## src/rtl/phy_clk_sched_pkg.sv

```systemverilog
// Shared constants for the PHY clock scheduler: FSM encodings, phase width
// and the phase masks that select each enable strobe.
package phy_clk_sched_pkg;

  typedef logic [1:0] state_t;

  localparam state_t ST_HOLD   = 2'd0;
  localparam state_t ST_ALIGN  = 2'd1;
  localparam state_t ST_RUN    = 2'd2;
  localparam state_t ST_RESYNC = 2'd3;

  localparam int PHASE_W = 3;
  localparam logic [PHASE_W-1:0] PHASE_LAST = 3'd7;

  // A strobe fires when every bit of its mask is set in the current phase.
  localparam logic [PHASE_W-1:0] MASK_4F = 3'b001;
  localparam logic [PHASE_W-1:0] MASK_2F = 3'b011;
  localparam logic [PHASE_W-1:0] MASK_F  = 3'b111;

  function automatic logic phase_hit(input logic [PHASE_W-1:0] ph,
                                     input logic [PHASE_W-1:0] mask);
    return (ph & mask) == mask;
  endfunction

endpackage

```

## src/rtl/phy_clk_sched_rr_arbiter.sv

```systemverilog
// Round-robin arbiter: on load, grants the first requester after the last
// winner and holds that one-hot grant until the next load or clear.
module rr_arbiter #(
  parameter int NREQ = 4
) (
  input  logic            clk,
  input  logic            rst_n,
  input  logic [NREQ-1:0] req,
  input  logic            load,
  input  logic            clr,
  output logic [NREQ-1:0] grant
);

  localparam int PW = $clog2(NREQ);

  logic [PW-1:0]   ptr_q, ptr_d;
  logic [NREQ-1:0] grant_q, grant_d;
  logic [PW-1:0]   win;
  logic [PW-1:0]   idx;
  logic            found;

  always_comb begin
    found = 1'b0;
    win   = ptr_q;
    idx   = '0;
    // Walk from pointer+1 round to the pointer itself; the first hit wins.
    for (int i = 1; i <= NREQ; i++) begin
      idx = PW'((int'(ptr_q) + i) % NREQ);
      if (!found && req[idx]) begin
        found = 1'b1;
        win   = idx;
      end
    end
  end

  always_comb begin
    grant_d = grant_q;
    ptr_d   = ptr_q;
    if (clr) begin
      grant_d = '0;
    end else if (load) begin
      grant_d = found ? (NREQ'(1) << win) : '0;
      if (found) ptr_d = win;
    end
  end

  always_ff @(posedge clk or negedge rst_n) begin
    if (!rst_n) begin
      grant_q <= '0;
      ptr_q   <= PW'(NREQ - 1);
    end else begin
      grant_q <= grant_d;
      ptr_q   <= ptr_d;
    end
  end

  assign grant = grant_q;

endmodule

```

## src/rtl/phy_clk_sched.sv

```systemverilog
// PHY clock divider scheduler: sequences divider reset release, tracks the
// f-period phase, emits 4f/2f/f strobes and time-shares periods among lanes.
module phy_clk_sched
  import phy_clk_sched_pkg::*;
#(
  parameter int RST_CYCLES = 4,
  parameter int NREQ       = 4
) (
  input  logic               clk_8f,
  input  logic               resetCLK,
  input  logic               sync_req,
  input  logic [NREQ-1:0]    req,
  output logic               div_rst_n,
  output logic [PHASE_W-1:0] phase,
  output logic               en_4f,
  output logic               en_2f,
  output logic               en_f,
  output logic               ready,
  output logic [NREQ-1:0]    grant,
  output logic               grant_valid,
  output logic               sync_done
);

  localparam int CNT_W = (RST_CYCLES > 1) ? $clog2(RST_CYCLES) : 1;
  localparam logic [CNT_W-1:0] CNT_LAST = CNT_W'(RST_CYCLES - 1);

  state_t             state_q, state_d;
  logic [CNT_W-1:0]   cnt_q, cnt_d;
  logic [PHASE_W-1:0] phase_q, phase_d;
  logic               sync_pend_q, sync_pend_d;
  logic               resync_q, resync_d;
  logic               sync_done_q, sync_done_d;
  logic               arb_load, arb_clr;

  always_comb begin
    // NOTE: every signal gets a default before the case so no path leaves it
    // unassigned; otherwise synthesis infers a latch to hold the old value.
    state_d     = state_q;
    cnt_d       = cnt_q;
    phase_d     = '0;
    sync_pend_d = sync_pend_q;
    arb_load    = 1'b0;
    arb_clr     = 1'b0;
    case (state_q)
      ST_HOLD: begin
        cnt_d = cnt_q + 1'b1;
        if (cnt_q == CNT_LAST) begin
          state_d = ST_ALIGN;
          cnt_d   = '0;
        end
      end
      ST_ALIGN: begin
        state_d  = ST_RUN;
        arb_load = 1'b1;
      end
      ST_RUN: begin
        phase_d     = phase_q + 1'b1;
        sync_pend_d = sync_pend_q | sync_req;
        if (phase_q == PHASE_LAST) begin
          if (sync_pend_q || sync_req) begin
            state_d = ST_RESYNC;
            arb_clr = 1'b1;
          end else begin
            arb_load = 1'b1;
          end
        end
      end
      ST_RESYNC: begin
        sync_pend_d = 1'b0;
        state_d     = ST_ALIGN;
      end
      default: state_d = ST_HOLD;
    endcase
    // ALIGN remembers whether it was reached through RESYNC.
    resync_d    = (state_q == ST_RESYNC);
    sync_done_d = (state_q == ST_ALIGN) && resync_q;
  end

  always_ff @(posedge clk_8f or negedge resetCLK) begin
    if (!resetCLK) begin
      state_q     <= ST_HOLD;
      cnt_q       <= '0;
      phase_q     <= '0;
      sync_pend_q <= 1'b0;
      resync_q    <= 1'b0;
      sync_done_q <= 1'b0;
    end else begin
      // NOTE: non-blocking assignments so every flop samples pre-edge values,
      // independent of statement order.
      state_q     <= state_d;
      cnt_q       <= cnt_d;
      phase_q     <= phase_d;
      sync_pend_q <= sync_pend_d;
      resync_q    <= resync_d;
      sync_done_q <= sync_done_d;
    end
  end

  rr_arbiter #(.NREQ(NREQ)) u_arb (
    .clk   (clk_8f),
    .rst_n (resetCLK),
    .req   (req),
    .load  (arb_load),
    .clr   (arb_clr),
    .grant (grant)
  );

  assign div_rst_n   = (state_q == ST_ALIGN) || (state_q == ST_RUN);
  assign ready       = (state_q == ST_RUN);
  assign phase       = phase_q;
  assign en_4f       = ready && phase_hit(phase_q, MASK_4F);
  assign en_2f       = ready && phase_hit(phase_q, MASK_2F);
  assign en_f        = ready && phase_hit(phase_q, MASK_F);
  assign grant_valid = |grant;
  assign sync_done   = sync_done_q;

endmodule
```

## config.mk

```make
export PLATFORM = asap7
export DESIGN_NAME = phy_clk_sched
export DESIGN_NICKNAME = d
export VERILOG_FILES = /design/src/rtl/phy_clk_sched_pkg.sv /design/src/rtl/phy_clk_sched_rr_arbiter.sv /design/src/rtl/phy_clk_sched.sv
export SDC_FILE = /design/constraint.sdc
export NUM_CORES = 1
export LEC_CHECK = 0
export BUFFER_PORTS_ARGS = -buffer_cell BUFx2_ASAP7_75t_R
export CAP_MARGIN = 10
export CORE_ASPECT_RATIO = 0.8
export CORE_UTILIZATION = 52
export CORNER = TC
export DETAILED_ROUTE_END_ITERATION = 10
export PLACE_DENSITY = 0.77
export SLEW_MARGIN = 20
export SYNTH_ARGS = -nofsm -noshare
export SYNTH_HDL_FRONTEND = slang
export SYNTH_SLANG_ARGS = --single-unit
```

## constraint.sdc

```tcl
# times in ps, capacitances in fF
create_clock -name clk_8f -period 290 [get_ports clk_8f]
set_clock_uncertainty 10 [all_clocks]
set_input_delay 29 -clock clk_8f [delete_from_list [all_inputs] [get_ports clk_8f]]
set_output_delay 29 -clock clk_8f [all_outputs]
set_load 2 [all_outputs]
```

==> results of run 1 <==
logic make-up after synthesis:
family                 Yosys count
AO/OA/AOI/OAI                   20
buffers and inverters           20
other                            1
AND/OR/NAND/NOR                 29
flip-flops                      16
XOR/XNOR                         2
worst register-to-register path, delay by kind of cell, from the launching register on:
family,cells,stage delay (ps)
flip-flops,1,87
AO/OA/AOI/OAI,2,47
AND/OR/NAND/NOR,3,106
layout make-up:
type / count / area (sq um)
fill: 135 / 7.07
sequential: 16 / 6.07
multi-input combinational: 51 / 5.69
timing repair buffer: 28 / 2.10
tap: 32 / 0.933
inverter: 18 / 0.846
tie: 16 / 0.700
clock buffer: 4 / 0.394
report_power, final:
group | leakage, nW | internal, mW | total (mW) | switching (mW)
logic | 7.88 | 0.0904 | 0.185 | 0.0945
clock network | 0.443 | 0.0222 | 0.0421 | 0.0199
registers | 2.63 | 0.0974 | 0.123 | 0.0261
registers in the layout (all words and copies together) (netlist names):
register     cells
u_arb.grant      4
phase            3
cnt_q            2
state_q          2
u_arb.ptr_q      2
resync_q         1
sync_done        1
sync_pend_q      1
synth_stat cells:
library cell  instances  area, sq um
AND3x2                1        0.102
AND2x2                2        0.175
OAI22x1               3        0.437
INVx4                 1       0.0875
OR2x2                 2        0.175
NOR3x2                1        0.292
AO22x2                2        0.292
AND4x1                1        0.102
NAND2x1               7        0.612
OR4x2                 1        0.117
BUFx2                 1       0.0729
OR3x1                 3        0.262
BUFx4f                1        0.117
NOR2x1                4        0.350
DFFASRHQNx1          16         6.07
TIEHIx1               1       0.0437
INVx2                 1       0.0583
AND3x1                5        0.437
AND5x2                1        0.292
XOR2x2                2        0.321
OAI21x1               3        0.350
INVx1                16        0.700
OA21x2                7        0.714
AOI21x1               1        0.117
OA211x2               1        0.117
AO21x1                3        0.262
NOR3x1                1        0.160
worst min path at each step:
stage / startpoint / to / slack, ps / depth (start not counted)
5_1_grt: resetCLK / u_arb.ptr_q[0]$_DFFE_PN1P_ / 12 / 4
3_3_place_gp: resetCLK / phase[2]$_DFF_PN0_ / 30 / 1
3_5_place_dp: resetCLK / phase[0]$_DFF_PN0_ / 30 / 1
6_report: resetCLK / u_arb.ptr_q[0]$_DFFE_PN1P_ / 11 / 4
2_1_floorplan: resetCLK / u_arb.ptr_q[0]$_DFFE_PN1P_ / -8 / 0
4_1_cts: resetCLK / u_arb.ptr_q[0]$_DFFE_PN1P_ / 11 / 4
per-stage QoR:
stage	cell area (sq um)	total power [mW]	setup slack, ps	hold slack (ps)
2_1_floorplan	13.5	0.264	34.5	-7.67
3_3_place_gp	16.0	0.305	32.0	30.2
3_5_place_dp	16.0	0.307	29.6	29.8
4_1_cts	16.6	0.350	1.19	10.6
5_1_grt	16.7	0.363	12.0	11.6
6_report	16.7	0.350	18.0	11.2
repair_timing:
| item | in CTS | in global routing |
|---|---|---|
| endpoints found under the hold margin | 16 | 0 |
| resized for setup | 0 | 0 |
| hold buffers | 4 | 0 |
| setup endpoints to repair | 0 | 1 |
| setup buffers | 0 | 1 |
per-layer routing:
metal  vias to the layer above  track usage, %  wire (um)
M1                         359               -          -
M2                         476            12.5         85
M3                          36            10.5         97
M4                          12            2.44         20
M5                           0            2.11          8
M6                           0               0          0
M7                           -               0          0
==> reports/qor.yml, run 1 <==
cells_and_area:
  drive_above_1_share_pct: 40.6
  num-nets-final: 141
  layout_commonest_cell: "BUFx2"
  fin_cells: 165
  syn2layout_area_growth_pct: 30.3
  postLayoutCoreUtil_pct: 70.3
  final_cell_mix: "BUFx2, INVx1, DFFASRHQNx1, TIEHIx1"
  diodes: 0
floorplanning:
  die_area_sq_um: 48.7
  ios: 21
  initial_core_util_pct: 53.9
  rows: 16
  placeableCoreArea_sq_um: 23.8
  die_y_um: 6.44
  die_w_um: 7.55
synth:
  synth_seq_area_share_pct: 47.3
  yosysWarnings: 1
  synth-xor-area-share_pct: 2.50
  syn_inst: 88
  synth_compound_area_share_pct: 17.8
  mappedNetlistArea_sq_um: 12.8
  avgSynthCellArea_sq_um: 0.146
  synthAdderAreaFrac_pct: 0
  synth_seq_cells: 16
  synth-simple-area-share_pct: 24.0
  synth_comb_area_leader: "simple AND/OR/NAND/NOR gates"
  ys_types: 27
power_and_ir_drop:
  ir_worst_vdd_mv: 9.29
  powerDensity_mw_per_mm2: 21000
  p_leak_nw: 11.0
setup_path:
  r2r_start: "phase[1]$_DFF_PN0_"
  cp-end-kind: "output port"
  cpPeakStageDelay_ps: 75
  crit_path_start: "state_q[1]$_DFFE_PN0P_"
  critical_path.endpoint: "en_2f"
  critPathKind: "reg2out"
  cp_cell_sequence: "INVx4 > NAND2x1 > OR3x1 > INVx1 > BUFx2"
  crit_required_ps: 251
  critPathBufInv: 3
  critPathSlowestCell: "DFFASRHQNx1"
  critPathLaunchType: "flop"
  rr_endpoint: "u_arb.grant[0]$_DFFE_PN0P_"
  r2r_slack_ps: 24
  critical_path_depth: 5
  critPathTopFamily: "flip-flops"
  cp.arrival_ps: 233
  r2r_cells: 5
  cp_max_fo: 8
route:
  dr.pass1.iters: 2
  routed-via-count: 883
  drt-initial-drc-count: 29
  wirelength_um: 212
  final_antenna_net_count: 0
  wire_per_inst_um: 1.28
  vias_per_cell: 5.35
  drc_errors: 0
sta:
  rsz0062_at_grt: "no"
  tightest_slew_ps: 64.3
  drv_slew: 0
  finalCriticalPeriod_ps: 272
  clock.fmax_mhz: 3680
  setup_viol: 0
  max_slew_margin_pct: 79.9
  fin_tns_setup_ps: 0
  finalCritPeriodShare_pct: 93.8
  hold_viol_final: 0
global_route:
  grt_pass1_vias: 847
  grt_pass1_wl_um: 357
  grt_overflow: 0
  grt_max_degree: 15
  grt_util_all_layers_pct: 5.59
clock_tree:
  cts.sinks: 16
  clkTransAtPathRegs_ps: 28
  clockBufferDepth: 2
  h-tree-depth: 1
  cts-root-buf: "BUFx2"
  cts_tree: "done"
  cts_buffers: 3
  clock_latency_ps: 43
place:
  portBuffers: 20
  gp_congestion: 0.478
  placed_cells: 156
  hpwl_um: 168
hold_path:
  hold_path.class: "in2async"
status:
  status: "finished, final reports clean"
run:
  maxCapViolCount: 0
Power figures use the tool's default switching activity.
==> run 2: changes to the inputs <==
Settings changed: ABC_AREA from default to 1, PLACE_DENSITY 0.77 to 0.75, REMOVE_ABC_BUFFERS from default to 1.
==> reports/qor.yml, run 2 <==
sta:
  finalCriticalPeriod_ps: 284  # was 272 ps
  hold_viol_final: 0  # unchanged
  tightest_slew_ps: 64.4  # was 64.3 ps
  drv_slew: 0  # unchanged
  holdWs_ps: 11.4  # was 11.2 ps
  finalCritPeriodShare_pct: 97.9  # was 93.8%
  rsz0062_at_grt: "yes"  # was no
  max_slew_margin_pct: 79.9  # about the same
  setup_viol: 0  # unchanged
  setup_slack_ps: 6.11  # was 18.0 ps
  clock.fmax_mhz: 3520  # was 3680 MHz
place:
  placed_cells: 204  # was 156
  portBuffers: 20  # unchanged
  gp_congestion: 0.482  # was 0.478
  dp_slack_ps: 0.609  # was 29.6 ps
  hpwl_um: 233  # was 168 um
global_route:
  grt_util_all_layers_pct: 6.18  # was 5.59%
  grt_pass1_vias: 1098  # was 847
  grt_overflow: 0  # unchanged
  grt_pass1_wl_um: 461  # was 357 um
  grt_max_degree: 16  # was 15
run:
  maxCapViolCount: 0  # unchanged
setup_path:
  r2r_cells: 9  # was 5
  critPathSlowestCell: "DFFASRHQNx1"  # unchanged
  cp.arrival_ps: 299  # was 233 ps
  critPathKind: "reg2reg"  # was reg2out
  r2r_start: "u_arb.ptr_q[0]$_DFFE_PN1P_"  # was phase[1]$_DFF_PN0_
  crit_required_ps: 305  # was 251 ps
  cpPeakStageDelay_ps: 71  # was 75 ps
  critical_path_depth: 9  # was 5
  critPathLaunchType: "flop"  # unchanged
  critPathTopFamily: "flip-flops"  # unchanged
  cp_cell_sequence: "BUFx3 > BUFx3 > NAND2x1 > NAND2x1 > NAND2x1 > OAI21x1 > NOR2x2 > OAI21x1 > OAI21x1"  # was INVx4 > NAND2x1 > OR3x1 > INVx1 > BUFx2
  critPathBufInv: 2  # was 3
  cp-end-kind: "flop"  # was output port
  cp_max_fo: 6  # was 8
  crit_path_start: "u_arb.ptr_q[0]$_DFFE_PN1P_"  # was state_q[1]$_DFFE_PN0P_
synth:
  avgSynthCellArea_sq_um: 0.131  # was 0.146 sq um
  ys_types: 29  # was 27
  yosysMostFrequentCell: "NAND2x1"
  synthAdderAreaFrac_pct: 0  # unchanged
  synth_compound_area_share_pct: 14.8  # was 17.8%
  synth_top_area_share_pct: 35.0  # was 47.3%
  mappedNetlistArea_sq_um: 17.4  # was 12.8 sq um
  synth_top_cell_by_area: "DFFASRHQNx1"  # unchanged
  synthArstFlopShare_pct: 100  # unchanged
  syn_inst: 132  # was 88
  synth-xor-area-share_pct: 2.86  # was 2.50%
  synth_seq_cells: 16  # unchanged
  synth_seq_area_share_pct: 35.0  # was 47.3%
  synth_comb_area_leader: "simple AND/OR/NAND/NOR gates"  # unchanged
  synthFlopType: "DFFASRHQNx1"  # unchanged
  yosysWarnings: 1  # unchanged
  synth_common_cells: "NAND2x1, INVx1, DFFASRHQNx1"  # was DFFASRHQNx1, INVx1, NAND2x1, OA21x2, AND3x1
  yosys-top-cells-area: "DFFASRHQNx1, NAND2x1, OAI21x1"  # was DFFASRHQNx1, OA21x2, INVx1
  synth-simple-area-share_pct: 35.8  # was 24.0%
route:
  drt-initial-drc-count: 20  # was 29
  wirelength_um: 297  # was 212 um
  dr.pass1.iters: 2  # unchanged
  drc_errors: 0  # unchanged
  final_antenna_net_count: 0  # unchanged
  wire_per_inst_um: 1.36  # was 1.28 um
  routed-via-count: 1178  # was 883
  vias_per_cell: 5.40  # was 5.35
floorplanning:
  ios: 21  # unchanged
  placeableCoreArea_sq_um: 31.2  # was 23.8 sq um
  die_y_um: 7.17  # was 6.44 um
  die_w_um: 8.46  # was 7.55 um
  initial_core_util_pct: 55.6  # was 53.9%
  rows: 18  # was 16
  die_area_sq_um: 60.6  # was 48.7 sq um
cells_and_area:
  layout_commonest_cell: "BUFx2"  # unchanged
  syn2layout_area_growth_pct: 24.3  # was 30.3%
  nFillCells: 156  # was 135
  num-nets-final: 191  # was 141
  final_cell_mix: "BUFx2, NAND2x1, INVx1"  # was BUFx2, INVx1, DFFASRHQNx1, TIEHIx1
  largest_register_ffs: 4  # unchanged
  drive_above_1_share_pct: 37.9  # was 40.6%
  fin_cells: 218  # was 165
  diodes: 0  # unchanged
power_and_ir_drop:
  powerDensity_mw_per_mm2: 25200  # was 21000 mW/mm^2
  p_int_mw: 0.268  # was 0.210 mW
  p_leak_nw: 14.6  # was 11.0 nW
  pwr-share-comb_pct: 73.0  # was 52.8%
  p_sw_share_pct: 50.7  # was 40.1%
  pwr-share-clk_pct: 5.4  # was 12.0%
  ir_worst_vdd_mv: 6.35  # was 9.29 mV
  p_total_mw: 0.543  # was 0.350 mW
  p_switching_mw: 0.275  # was 0.140 mW
  p_seq_share_pct: 21.6  # was 35.2%
status:
  status: "finished, final reports clean"  # unchanged
hold_path:
  hold_path.class: "in2async"  # unchanged
clock_tree:
  clockBufferDepth: 2  # unchanged
  cts_tree: "done"  # unchanged
  clkTransAtPathRegs_ps: 26  # was 28 ps
  cts_buffers: 3  # unchanged
  clock_latency_ps: 42  # was 43 ps
  h-tree-depth: 1  # unchanged
  cts-root-buf: "BUFx2"  # unchanged
  cts.sinks: 16  # unchanged
-- run 2: cell types whose count changed after synthesis, moves of 2 or more --
cell,delta
NAND2x2,+7
AOI21x1,+5
INVx1,+3
OR3x1,-2
BUFx6f,+2
NOR2x2,+4
NAND2x1,+18
OAI21x1,+8
AO22x2,-2
AND3x1,-2
NOR2x1,+5
NAND3x1,+3
OAI22x1,-3
OA21x2,-3
-- run 2: cell type report --
| type | instances | area (sq um) | area share (%) |
|---|---|---|---|
| clock buffer | 3 | 0.219 | 1.01 |
| inverter | 25 | 1.34 | 6.22 |
| multi-input combinational | 86 | 9.33 | 43.3 |
| sequential | 16 | 6.07 | 28.1 |
| tap | 36 | 1.05 | 4.87 |
| tie | 16 | 0.700 | 3.25 |
| timing repair buffer | 36 | 2.86 | 13.3 |
-- run 2: layer usage --
layer | track usage, % | share of wire, % | routed length (um) | vias up
M1 | - | - | - | 483
M7 | 0 | 0 | 0 | -
M6 | 0 | 0 | 0 | 0
M3 | 13.0 | 49 | 147 | 68
M2 | 12.7 | 35 | 104 | 609
M4 | 2.69 | 11 | 32 | 18
M5 | 1.78 | 4.0 | 12 | 0
-- run 2: kinds of logic after synthesis --
group | Yosys count
buffers and inverters | 29
and+or+nand+nor | 60
other | 1
AOI/OAI and AO/OA | 23
xor gates and xnor gates | 3
DFF | 16
-- run 2: worst min-delay path, delay by kind of cell --
kind	cells	cell delay, ps
buffers and inverters	4	65
-- run 2: what timing repair did --
action / CTS / global route
resized for setup: 0 / 3
endpoints found under the hold margin: 16 / 0
setup endpoints to repair: 0 / 6
hold buffers: 4 / 0
setup buffers: 0 / 6
-- run 2: worst paths after layout --
check / to / slack [ps]
worst max-delay path: u_arb.grant[1]$_DFFE_PN0P_ / 6
worst min register to register: sync_done$_DFF_PN0_ / 44
min in group clk_8f: state_q[0]$_DFFE_PN0P_ / 18
worst max register to register: u_arb.grant[1]$_DFFE_PN0P_ / 6
max in group asynchronous: u_arb.grant[1]$_DFFE_PN0P_ / 200
worst min-delay path: u_arb.ptr_q[0]$_DFFE_PN1P_ / 11
-- run 2: power groups by stage --
stage               logic, mW  registers (mW)  clock network (mW)
floorplan               0.282           0.135                   0
global placement        0.361           0.118                   0
detailed placement      0.365           0.119                   0
CTS                     0.367           0.117              0.0302
global route            0.415           0.119              0.0322
finish                  0.397           0.117              0.0294
-- run 2: through the flow --
stage                     utilization (%)  TNS [ps]  instance area (sq um)
after floorplan                         -      -245                   17.4
after global placement               65.2         0                   20.4
after detailed placement             65.2         0                   20.4
after CTS                            66.9         0                   20.9
after global routing                 69.0     -10.2                   21.6
final                                69.0         0                   21.6
